### src/rtl/wbu_pkg.sv
// Shared register-file geometry and the write-back request record for the WBU.
package wbu_pkg;
  localparam int REG_AW = 5;
  localparam int XLEN   = 32;

  typedef logic [REG_AW-1:0] reg_addr_t;
  typedef logic [XLEN-1:0]   reg_data_t;

  localparam reg_addr_t REG_ZERO = '0;

  typedef struct packed {
    logic      vld;
    reg_addr_t addr;
    reg_data_t data;
  } wb_req_t;
endpackage

### src/rtl/wbu_fifo.sv
// Load-result buffer: in-order FIFO with per-entry live bits that an ALU write can kill by address.
module wbu_fifo
  import wbu_pkg::*;
#(
  parameter int DEPTH = 2
) (
  input  logic                   clk,
  input  logic                   rst,
  input  logic                   push,
  input  reg_addr_t              push_rd,
  input  reg_data_t              push_data,
  input  logic                   pop,
  input  logic                   kill_vld,
  input  reg_addr_t              kill_rd,
  output logic                   full,
  output logic                   empty,
  output reg_addr_t              head_rd,
  output reg_data_t              head_data,
  output logic                   head_live,
  output reg_addr_t [DEPTH-1:0]  entry_rd,
  output logic      [DEPTH-1:0]  entry_live
);
  localparam int PW = $clog2(DEPTH);
  localparam int CW = PW + 1;

  logic [PW-1:0]    wr_ptr;
  logic [PW-1:0]    rd_ptr;
  logic [CW-1:0]    cnt;
  logic [DEPTH-1:0] live;
  reg_addr_t        rd_mem   [DEPTH];
  reg_data_t        data_mem [DEPTH];

  // Kill is applied first so an entry pushed in the same cycle survives.
  always_ff @(posedge clk) begin
    if (rst) begin
      wr_ptr <= '0;
      rd_ptr <= '0;
      cnt    <= '0;
      live   <= '0;
    end else begin
      for (int i = 0; i < DEPTH; i++) begin
        if (kill_vld && (kill_rd != REG_ZERO) && (rd_mem[i] == kill_rd)) live[i] <= 1'b0;
      end
      if (pop) begin
        live[rd_ptr] <= 1'b0;
        rd_ptr       <= rd_ptr + 1'b1;
      end
      if (push) begin
        live[wr_ptr] <= 1'b1;
        wr_ptr       <= wr_ptr + 1'b1;
      end
      case ({push, pop})
        2'b10:   cnt <= cnt + 1'b1;
        2'b01:   cnt <= cnt - 1'b1;
        default: cnt <= cnt;
      endcase
    end
  end

  always_ff @(posedge clk) begin
    if (push) begin
      rd_mem[wr_ptr]   <= push_rd;
      data_mem[wr_ptr] <= push_data;
    end
  end

  always_comb begin
    entry_rd = '0;
    for (int i = 0; i < DEPTH; i++) entry_rd[i] = rd_mem[i];
  end

  assign entry_live = live;
  assign full       = (cnt == CW'(DEPTH));
  assign empty      = (cnt == '0);
  assign head_rd    = rd_mem[rd_ptr];
  assign head_data  = data_mem[rd_ptr];
  assign head_live  = live[rd_ptr];
endmodule

### src/rtl/wbu.sv
// Write-back unit: arbitrates ALU and load results into a single register-file write port,
// with ALU priority, load bypass, a load buffer and WAW kill of stale buffered loads.
module wbu
  import wbu_pkg::*;
#(
  parameter int DEPTH = 2
) (
  input  logic      clk,
  input  logic      rst,
  input  logic      wbu_alu_vld_i,
  input  reg_addr_t wbu_alu_rd_addr_i,
  input  reg_data_t wbu_alu_rd_data_i,
  input  logic      wbu_lsu_vld_i,
  input  reg_addr_t wbu_lsu_rd_addr_i,
  input  reg_data_t wbu_lsu_rd_data_i,
  output logic      wbu_lsu_rdy_o,
  output reg_addr_t wbu_rd_addr_o,
  output reg_data_t wbu_rd_data_o,
  output logic      wbu_rd_wr_en_o,
  input  reg_addr_t wbu_rs1_addr_i,
  input  reg_addr_t wbu_rs2_addr_i,
  output logic      wbu_rs1_busy_o,
  output logic      wbu_rs2_busy_o,
  output logic      wbu_idle_o
);
  logic                  full;
  logic                  empty;
  reg_addr_t             head_rd;
  reg_data_t             head_data;
  logic                  head_live;
  reg_addr_t [DEPTH-1:0] entry_rd;
  logic      [DEPTH-1:0] entry_live;

  logic    lsu_acc;
  logic    bypass;
  logic    push;
  logic    pop;
  wb_req_t out_q;

  assign wbu_lsu_rdy_o = !full && !rst;
  assign lsu_acc       = wbu_lsu_vld_i && wbu_lsu_rdy_o;
  assign bypass        = lsu_acc && empty && !wbu_alu_vld_i;
  assign push          = lsu_acc && !bypass;
  assign pop           = !wbu_alu_vld_i && !empty;

  wbu_fifo #(.DEPTH(DEPTH)) u_fifo (
    .clk        (clk),
    .rst        (rst),
    .push       (push),
    .push_rd    (wbu_lsu_rd_addr_i),
    .push_data  (wbu_lsu_rd_data_i),
    .pop        (pop),
    .kill_vld   (wbu_alu_vld_i),
    .kill_rd    (wbu_alu_rd_addr_i),
    .full       (full),
    .empty      (empty),
    .head_rd    (head_rd),
    .head_data  (head_data),
    .head_live  (head_live),
    .entry_rd   (entry_rd),
    .entry_live (entry_live)
  );

  // A killed head still drains in order but lands with vld low so nothing is written.
  always_ff @(posedge clk) begin
    if (rst) begin
      out_q <= '0;
    end else if (wbu_alu_vld_i) begin
      out_q <= '{vld: 1'b1, addr: wbu_alu_rd_addr_i, data: wbu_alu_rd_data_i};
    end else if (pop) begin
      out_q <= '{vld: head_live, addr: head_rd, data: head_data};
    end else if (bypass) begin
      out_q <= '{vld: 1'b1, addr: wbu_lsu_rd_addr_i, data: wbu_lsu_rd_data_i};
    end else begin
      out_q.vld <= 1'b0;
    end
  end

  assign wbu_rd_addr_o  = out_q.addr;
  assign wbu_rd_data_o  = out_q.data;
  assign wbu_rd_wr_en_o = out_q.vld && (out_q.addr != REG_ZERO);
  assign wbu_idle_o     = rst || (empty && !out_q.vld);

  // The output register is deliberately excluded; the register-file bypass covers it.
  always_comb begin
    wbu_rs1_busy_o = 1'b0;
    wbu_rs2_busy_o = 1'b0;
    for (int i = 0; i < DEPTH; i++) begin
      if (entry_live[i] && (entry_rd[i] == wbu_rs1_addr_i)) wbu_rs1_busy_o = 1'b1;
      if (entry_live[i] && (entry_rd[i] == wbu_rs2_addr_i)) wbu_rs2_busy_o = 1'b1;
    end
    if (rst || (wbu_rs1_addr_i == REG_ZERO)) wbu_rs1_busy_o = 1'b0;
    if (rst || (wbu_rs2_addr_i == REG_ZERO)) wbu_rs2_busy_o = 1'b0;
  end
endmodule

### config.mk
export PLATFORM = asap7
export DESIGN_NAME = wbu
export DESIGN_NICKNAME = d
export VERILOG_FILES = /design/src/rtl/wbu_pkg.sv /design/src/rtl/wbu_fifo.sv /design/src/rtl/wbu.sv
export SDC_FILE = /design/constraint.sdc
export NUM_CORES = 1
export LEC_CHECK = 0
export BUFFER_PORTS_ARGS = -buffer_cell BUFx4_ASAP7_75t_R
export CAP_MARGIN = 20
export CORE_MARGIN = 1.5
export CORE_UTILIZATION = 35
export CORNER = BC
export CTS_CLUSTER_DIAMETER = 8
export DETAILED_ROUTE_END_ITERATION = 10
export GPL_TIMING_DRIVEN = 0
export PLACE_DENSITY = 0.61
export SLEW_MARGIN = 15
export SYNTH_ARGS = -nofsm -noshare
export SYNTH_HDL_FRONTEND = slang
export SYNTH_SLANG_ARGS = --single-unit
### constraint.sdc
# times in ps, capacitances in fF
create_clock -name clk -period 230 [get_ports clk]
set_input_delay 0 -clock clk [delete_from_list [all_inputs] [get_ports clk]]
set_output_delay 0 -clock clk [all_outputs]
set_load 2 [all_outputs]
Word-level counts from Yosys, hierarchy flattened
Memories as Yosys holds them, arrays and structs flattened. A register that Yosys moved wholly into a read port is not among the register bits.
Cells that the tools add are included.
{"block": "word_totals", "ff_bits": 44, "ramBits": 74, "in_bits": 88, "output_inout_bits": 42, "word_cells": 92, "memories": 2}
{"memory": "u_fifo.data_mem", "depth": 2, "word_bits": 32, "rd": 1, "rd_clocked_by_memory_dff": 1, "write_ports": 1, "line": "wbu_fifo.sv:31", "text": "reg_data_t data_mem [DEPTH];"}
{"memory": "u_fifo.rd_mem", "depth": 2, "word_bits": 5, "rd": 3, "rd_clocked_by_memory_dff": 1, "write_ports": 1, "line": "wbu_fifo.sv:30", "text": "reg_addr_t rd_mem [DEPTH];"}
{"block": "op_classes", "n_addsub": 4, "magnitude_cmp": 4, "eq_ne": 9, "n_mux": 30, "n_bitwise": 3, "reduce_logical": 33}
{"cell": "38-bit two-way mux", "n": 2}
{"cell": "37-bit two-way mux", "n": 1}
{"cell": "5-bit == test", "n": 6}
{"cell": "1-bit two-way mux", "n": 21}
{"cell": "1-bit logical AND", "n": 17}
{"cell": "5-bit logical NOT", "n": 2}
{"cell": "5-bit nonzero test", "n": 2}
{"cell": "1-bit logical NOT", "n": 6}
{"cell": "2-bit two-way mux", "n": 3}
{"cell": "2-bit == test (second input constant)", "n": 2}
{"cell": "1-bit by 2-bit < comparator with 1-bit output (second input constant)", "n": 2}
{"cell": "2-bit case mux with 2 select lines", "n": 1}
{"cell": "1-bit logical OR", "n": 3}
{"cell": "3-bit nonzero test", "n": 1}
{"cell": "1-bit adder (second input constant)", "n": 2}
{"cell": "2-bit by 1-bit adder with 2-bit output (second input constant)", "n": 1}
{"cell": "2-bit bitwise AND", "n": 1}
{"cell": "1-bit demux with 1-bit select", "n": 2}
{"cell": "2-bit by 1-bit == test with 1-bit output (second input constant)", "n": 1}
{"cell": "1-bit greater-or-equal comparator (second input constant)", "n": 2}
{"cell": "2-bit logical NOT", "n": 1}
{"cell": "2-bit inverter", "n": 1}
{"cell": "2-bit OR", "n": 1}
{"cell": "2-bit nonzero test", "n": 1}
{"cell": "2-bit by 1-bit subtractor with 2-bit output (second input constant)", "n": 1}

Logic depth before layout (Yosys ltp)
{"block": "depth", "ltp_word": 10, "depth_mapped": 9, "mapped_depth_nobuf": 5}

Hierarchy
A second synthesis with hierarchy kept.
{"block": "hier_totals", "hier_cells": 864, "hier_area_um2": 100.937}
{"mod": "wbu_fifo", "instances": 1, "cells_per_inst": 421, "area_per_inst_um2": 54.806, "seq_area_each_um2": 23.620}
{"mod": "wbu", "instances": 1, "cells_per_inst": 443, "area_per_inst_um2": 46.131, "seq_area_each_um2": 11.081}

Least setup slack after synthesis
No wires, ideal clock.
{"block": "synth_timing", "kind": "register to register", "from": "register u_fifo.cnt[0]", "to": "memory u_fifo.data_mem[1][10] in the netlist's numbering", "setup_ps": 15.0, "t_arrival_ps": 200.0, "required_time_ps": 215.0, "slack_ps": 15.0, "stages_incl_launch_ff": 9, "path_buffers": 3, "period_less_slack_ps": 215.0, "cell_sequence": "DFFHQNx1 -> AND2x4 -> AND2x2 -> BUFx6f -> OR5x1 -> BUFx6f -> BUFx12f -> NAND2x1 -> OA21x2"}
{"block": "synth_via", "elab_chain_len": 10, "word_cells_on_any_way": 11, "classes_between": "1 x eq/ne; 2 x mux; 8 x reduce/logical"}
{"element": "start: declaration", "line": "wbu_fifo.sv:28", "text": "logic [CW-1:0] cnt;"}
{"element": "start signal: assignment", "line": "wbu_fifo.sv:53", "text": "2'b10: cnt <= cnt + 1'b1;"}
{"element": "start signal: assignment", "line": "wbu_fifo.sv:54", "text": "2'b01: cnt <= cnt - 1'b1;"}
{"element": "start signal: assignment", "line": "wbu_fifo.sv:55", "text": "default: cnt <= cnt;"}
{"element": "2-bit == test", "line": "wbu_fifo.sv:73", "text": "assign full = (cnt == CW'(DEPTH));"}
{"element": "1-bit logical NOT", "line": "wbu.sv:40", "text": "assign wbu_lsu_rdy_o = !full && !rst;"}
{"element": "1-bit logical AND", "line": "wbu.sv:40"}
{"element": "1-bit logical AND", "line": "wbu.sv:41", "text": "assign lsu_acc = wbu_lsu_vld_i && wbu_lsu_rdy_o;"}
{"element": "1-bit logical AND (2 in a row)", "line": "wbu.sv:42", "text": "assign bypass = lsu_acc && empty && !wbu_alu_vld_i;"}
{"element": "1-bit logical NOT", "line": "wbu.sv:43", "text": "assign push = lsu_acc && !bypass;"}
{"element": "1-bit logical AND *", "line": "wbu.sv:43"}
{"element": "1-bit two-way mux *", "line": "wbu_fifo.sv:61", "text": "if (push) begin"}
{"element": "1-bit two-way mux (implied by the code) *", "line": "wbu_fifo.sv:63", "text": "data_mem[wr_ptr] <= push_data;"}
{"element": "end: declaration", "line": "wbu_fifo.sv:31"}
Mark *: on every way between the ends. The rest lies on a longest branch, timed or not.

Final worst setup path
{"block": "layout_timing", "from": "register u_fifo.cnt[0]", "to": "register out_q (netlist bit wbu_rd_addr_o[0])"}
{"block": "layout_via", "elab_chain_len": 7, "word_cells_on_any_way": 12, "classes_between": "1 x eq/ne; 2 x mux; 9 x reduce/logical"}
{"element": "2-bit == test", "line": "wbu_fifo.sv:73"}
{"element": "1-bit logical NOT", "line": "wbu.sv:40"}
{"element": "1-bit logical AND", "line": "wbu.sv:40"}
{"element": "1-bit logical AND", "line": "wbu.sv:41"}
{"element": "1-bit logical AND (2 in a row)", "line": "wbu.sv:42"}
{"element": "3-bit nonzero test (no line)"}
{"element": "end signal: assignment", "line": "wbu.sv:69", "text": "out_q <= '{vld: 1'b1, addr: wbu_alu_rd_addr_i, data: wbu_alu_rd_data_i};"}
{"element": "end signal: assignment", "line": "wbu.sv:71", "text": "out_q <= '{vld: head_live, addr: head_rd, data: head_data};"}
{"element": "end signal: assignment", "line": "wbu.sv:73", "text": "out_q <= '{vld: 1'b1, addr: wbu_lsu_rd_addr_i, data: wbu_lsu_rd_data_i};"}
{"element": "end: declaration", "line": "wbu.sv:38", "text": "wb_req_t out_q;"}
Several ways; a longest one is shown, not always the timed one.
A chain may end at the register's enable or synchronous reset.

==> results.json <==
{
  "ys_seq_area_frac": 0.383,
  "hpwl_um": 1650,
  "syn_area_per_cell_um2": 0.134,
  "cp.arrival_ps": 272,
  "p_leak_nw": 81.2,
  "synth_fp_nets": 765,
  "clock-skew-final_ps": 5.25,
  "antenna_left": 0,
  "regArea_um2": 34.8,
  "n_fill_cell": 1384,
  "hold_violations": 0,
  "ys_async_sr_fraction": 0,
  "cts_buffers": 17,
  "via_per_inst": 6.40,
  "multi_input_area_um2": 46.6,
  "drt-wirelength-per-cell_um": 2.01,
  "peakVddDrop_mv": 8.59,
  "drt-pass1-iter-count": 3,
  "htreeDepth": 4,
  "clk_pin_slew_ps": 10,
  "synth.top_cell.area_share": 0.383,
  "cts_root_buf": "BUFx4",
  "maxCapViolations": 0,
  "wl_m3_um": 1160,
  "gp_routability_congestion": 0.529,
  "finalSetupViolCount": 0,
  "crit_type": "reg2reg",
  "start_util": 0.355,
  "area_delta_synth_final_pct": 45.3,
  "end_kind": "flip-flop",
  "grt.total_usage": 0.0783,
  "grt_remaining_overflow": 0,
  "status": "completed",
  "min_to": "u_fifo.cnt[1]",
  "startpoint_type": "flip-flop",
  "worstReg2RegStart": "u_fifo.cnt[0]",
  "clock.fmax_mhz": 4440,
  "utilization": 0.515,
  "rr_endpoint": "wbu_rd_addr_o[0]",
  "worst_slew_pin_slew_ps": 68.5,
  "drive_above_1_share": 0.619,
  "pin_count": 130,
  "power_density_nw_per_um2": 24100,
  "yosys.area.top_type": "DFFHQNx1",
  "antenna_cells": 0,
  "dr_total_vias": 7767,
  "nets": 1172,
  "ys_ff_latch": 119,
  "cts_max_path_buffers": 2,
  "drt_iter0_markers": 100,
  "fin_crit_sh": 0.979,
  "die_y_um": 19.1,
  "placementRows": 59,
  "slew_viol_final": 0,
  "period_needed_ps": 225,
  "min_from": "wbu_lsu_vld_i",
  "netlist_top_cells_area": "DFFHQNx1 (38%), AO21x1 (7.5%), AOI211x1 (6.6%), BUFx2 (6.4%), OA211x2 (5.9%)",
  "drcViolationCount": 0,
  "synthesis.area_um2": 90.6,
  "io_buffers": 127,
  "wl_m2_um": 1020,
  "fin_setup_tns_ps": 0,
  "path_max_fanout": 10,
  "min_path_cells": 5,
  "cts_tree": "built",
  "synth_cell_types": 31,
  "die_w_um": 19.1,
  "grt_pass1_wl_um": 3650,
  "cp.required_ps": 277,
  "first_global_vias": 7076,
  "core_um2": 255,
  "relSlewSlack": 0.786,
  "syn_inst": 677,
  "rsz0062_at_grt": "false",
  "r2r_cells": 7,
  "m4_length_um": 180,
  "insertion_delay_ps": 64,
  "wl_um": 2450,
  "ys.flop_type": "DFFHQNx1",
  "grt_max_degree": 17,
  "min_path_type": "in2reg",
  "die_area_um2": 364,
  "r2r_setup_slack_ps": 5,
  "cts.sinks": 119,
  "yosys_warnings": 1
}
[layout make-up]
type / count / area share
multi-input combinational: 420 / 0.354
timing repair buffer: 388 / 0.243
tap: 118 / 0.0261
inverter: 49 / 0.0164
clock inverter: 4 / 0.00221
clock buffer: 27 / 0.0401
buffer: 89 / 0.0540
sequential: 119 / 0.264
[worst max path at each step]
stage          slack [ps]                     end  cells after the start                 from
3_3_place_gp         -0.1  u_fifo.data_mem[1][13]                      8        u_fifo.cnt[0]
3_5_place_dp          0.6  u_fifo.data_mem[1][12]                      8        u_fifo.cnt[0]
6_report                5        wbu_rd_addr_o[0]                      7        u_fifo.cnt[0]
4_1_cts               0.9        wbu_rd_addr_o[0]                      7        u_fifo.cnt[0]
5_1_grt               0.2          wbu_rs1_busy_o                      5  u_fifo.rd_mem[1][4]
2_1_floorplan          15  u_fifo.data_mem[1][10]                      8        u_fifo.cnt[0]
[Yosys cell counts, types with 3 or more instances]
library cell / instances
AND2x2: 43
AND3x1: 5
AND5x1: 4
AO21x1: 78
AO221x1: 3
AOI211x1: 34
AOI21x1: 6
AOI22x1: 34
BUFx2: 80
BUFx3: 4
DFFHQNx1: 119
INVx1: 48
NAND2x1: 42
NOR2x1: 41
OA211x2: 46
OA21x2: 44
OR5x1: 3
XNOR2x2: 3
XOR2x2: 25
[worst max-delay path, cell delays in order (launching register included)]
cell	delay (ps)
DFFHQNx2	50
INVx1	13
OA211x2	24
BUFx2	21
OR2x2	28
BUFx2	26
OA211x2	34
AOI211x1	10
[per-layer routing]
| metal | share of wire | vias to the layer above | global-route usage |
|---|---|---|---|
| M7 | 0 | - | 0 |
| M6 | 0 | 0 | 0 |
| M5 | 0.036 | 0 | 0.0241 |
| M4 | 0.074 | 84 | 0.0247 |
| M3 | 0.47 | 366 | 0.154 |
| M2 | 0.42 | 4193 | 0.179 |
| M1 | - | 3124 | - |
[sequential cells by signal, summed over array words and instances, names as in the netlist, named ones only]
register / cells
out_q: 1
u_fifo.cnt: 2
u_fifo.data_mem: 64
u_fifo.entry_live: 2
u_fifo.rd_mem: 10
u_fifo.rd_ptr: 1
u_fifo.wr_ptr: 1
wbu_rd_addr_o: 5
wbu_rd_data_o: 32
[through the flow]
step	cells	hold slack (ps)	setup slack, ps	total power [mW]	area (µm²)
CTS	1146	-27.7	0.853	3.14	127
finish	1214	2.07	4.89	3.17	132
global route	1214	0.918	0.173	3.25	132
detailed placement	922	23.3	0.552	2.10	107
floorplan	677	3.58	15.0	1.91	90.6
global placement	922	23.1	-0.0985	2.10	107
[cells by family after synthesis]
family          count (synthesis)  share of synthesized area
xor+xnor                       28                     0.0496
compound gates                247                      0.321
buf+inv                       138                      0.102
flops                         119                      0.383
simple gates                  145                      0.144
[power by group]
| part | switching [mW] | leakage, nW | internal, mW | total, mW |
|---|---|---|---|---|
| Clock | 0.336 | 5.16 | 0.641 | 0.977 |
| Sequential | 0.138 | 18.3 | 1.06 | 1.20 |
| Combinational | 0.352 | 57.8 | 0.637 | 0.989 |
[layout by cell type (no fill, tap or decap), types with 2 or more instances in the layout]
| master | n |
|---|---|
| INVx1 | 48 |
| BUFx12 | 2 |
| NAND2x1 | 42 |
| XOR2x2 | 25 |
| BUFx4 | 128 |
| AND5x1 | 4 |
| DFFHQNx1 | 115 |
| AOI211x1 | 34 |
| AOI21x1 | 6 |
| AND4x1 | 2 |
| INVx3 | 4 |
| BUFx4f | 4 |
| OR5x1 | 3 |
| BUFx10 | 16 |
| BUFx3 | 6 |
| BUFx12f | 2 |
| AO21x1 | 78 |
| OA211x2 | 46 |
| AOI22x1 | 34 |
| DFFHQNx2 | 4 |
| BUFx2 | 342 |
| BUFx24 | 2 |
| AND3x1 | 5 |
| OA21x2 | 44 |
| XNOR2x2 | 3 |
| NOR2x1 | 41 |
| AND2x2 | 43 |
| BUFx6f | 2 |
| AO221x1 | 3 |
[timing repair]
| action | CTS | global route |
|---|---|---|
| hold buffers | 193 | 66 |
| setup buffers | 0 | 2 |
| endpoints found under the hold margin | 119 | 45 |
| setup endpoints to repair | 0 | 55 |
| resized for setup | 0 | 4 |
Note: power is estimated with default switching activity, not from simulation.
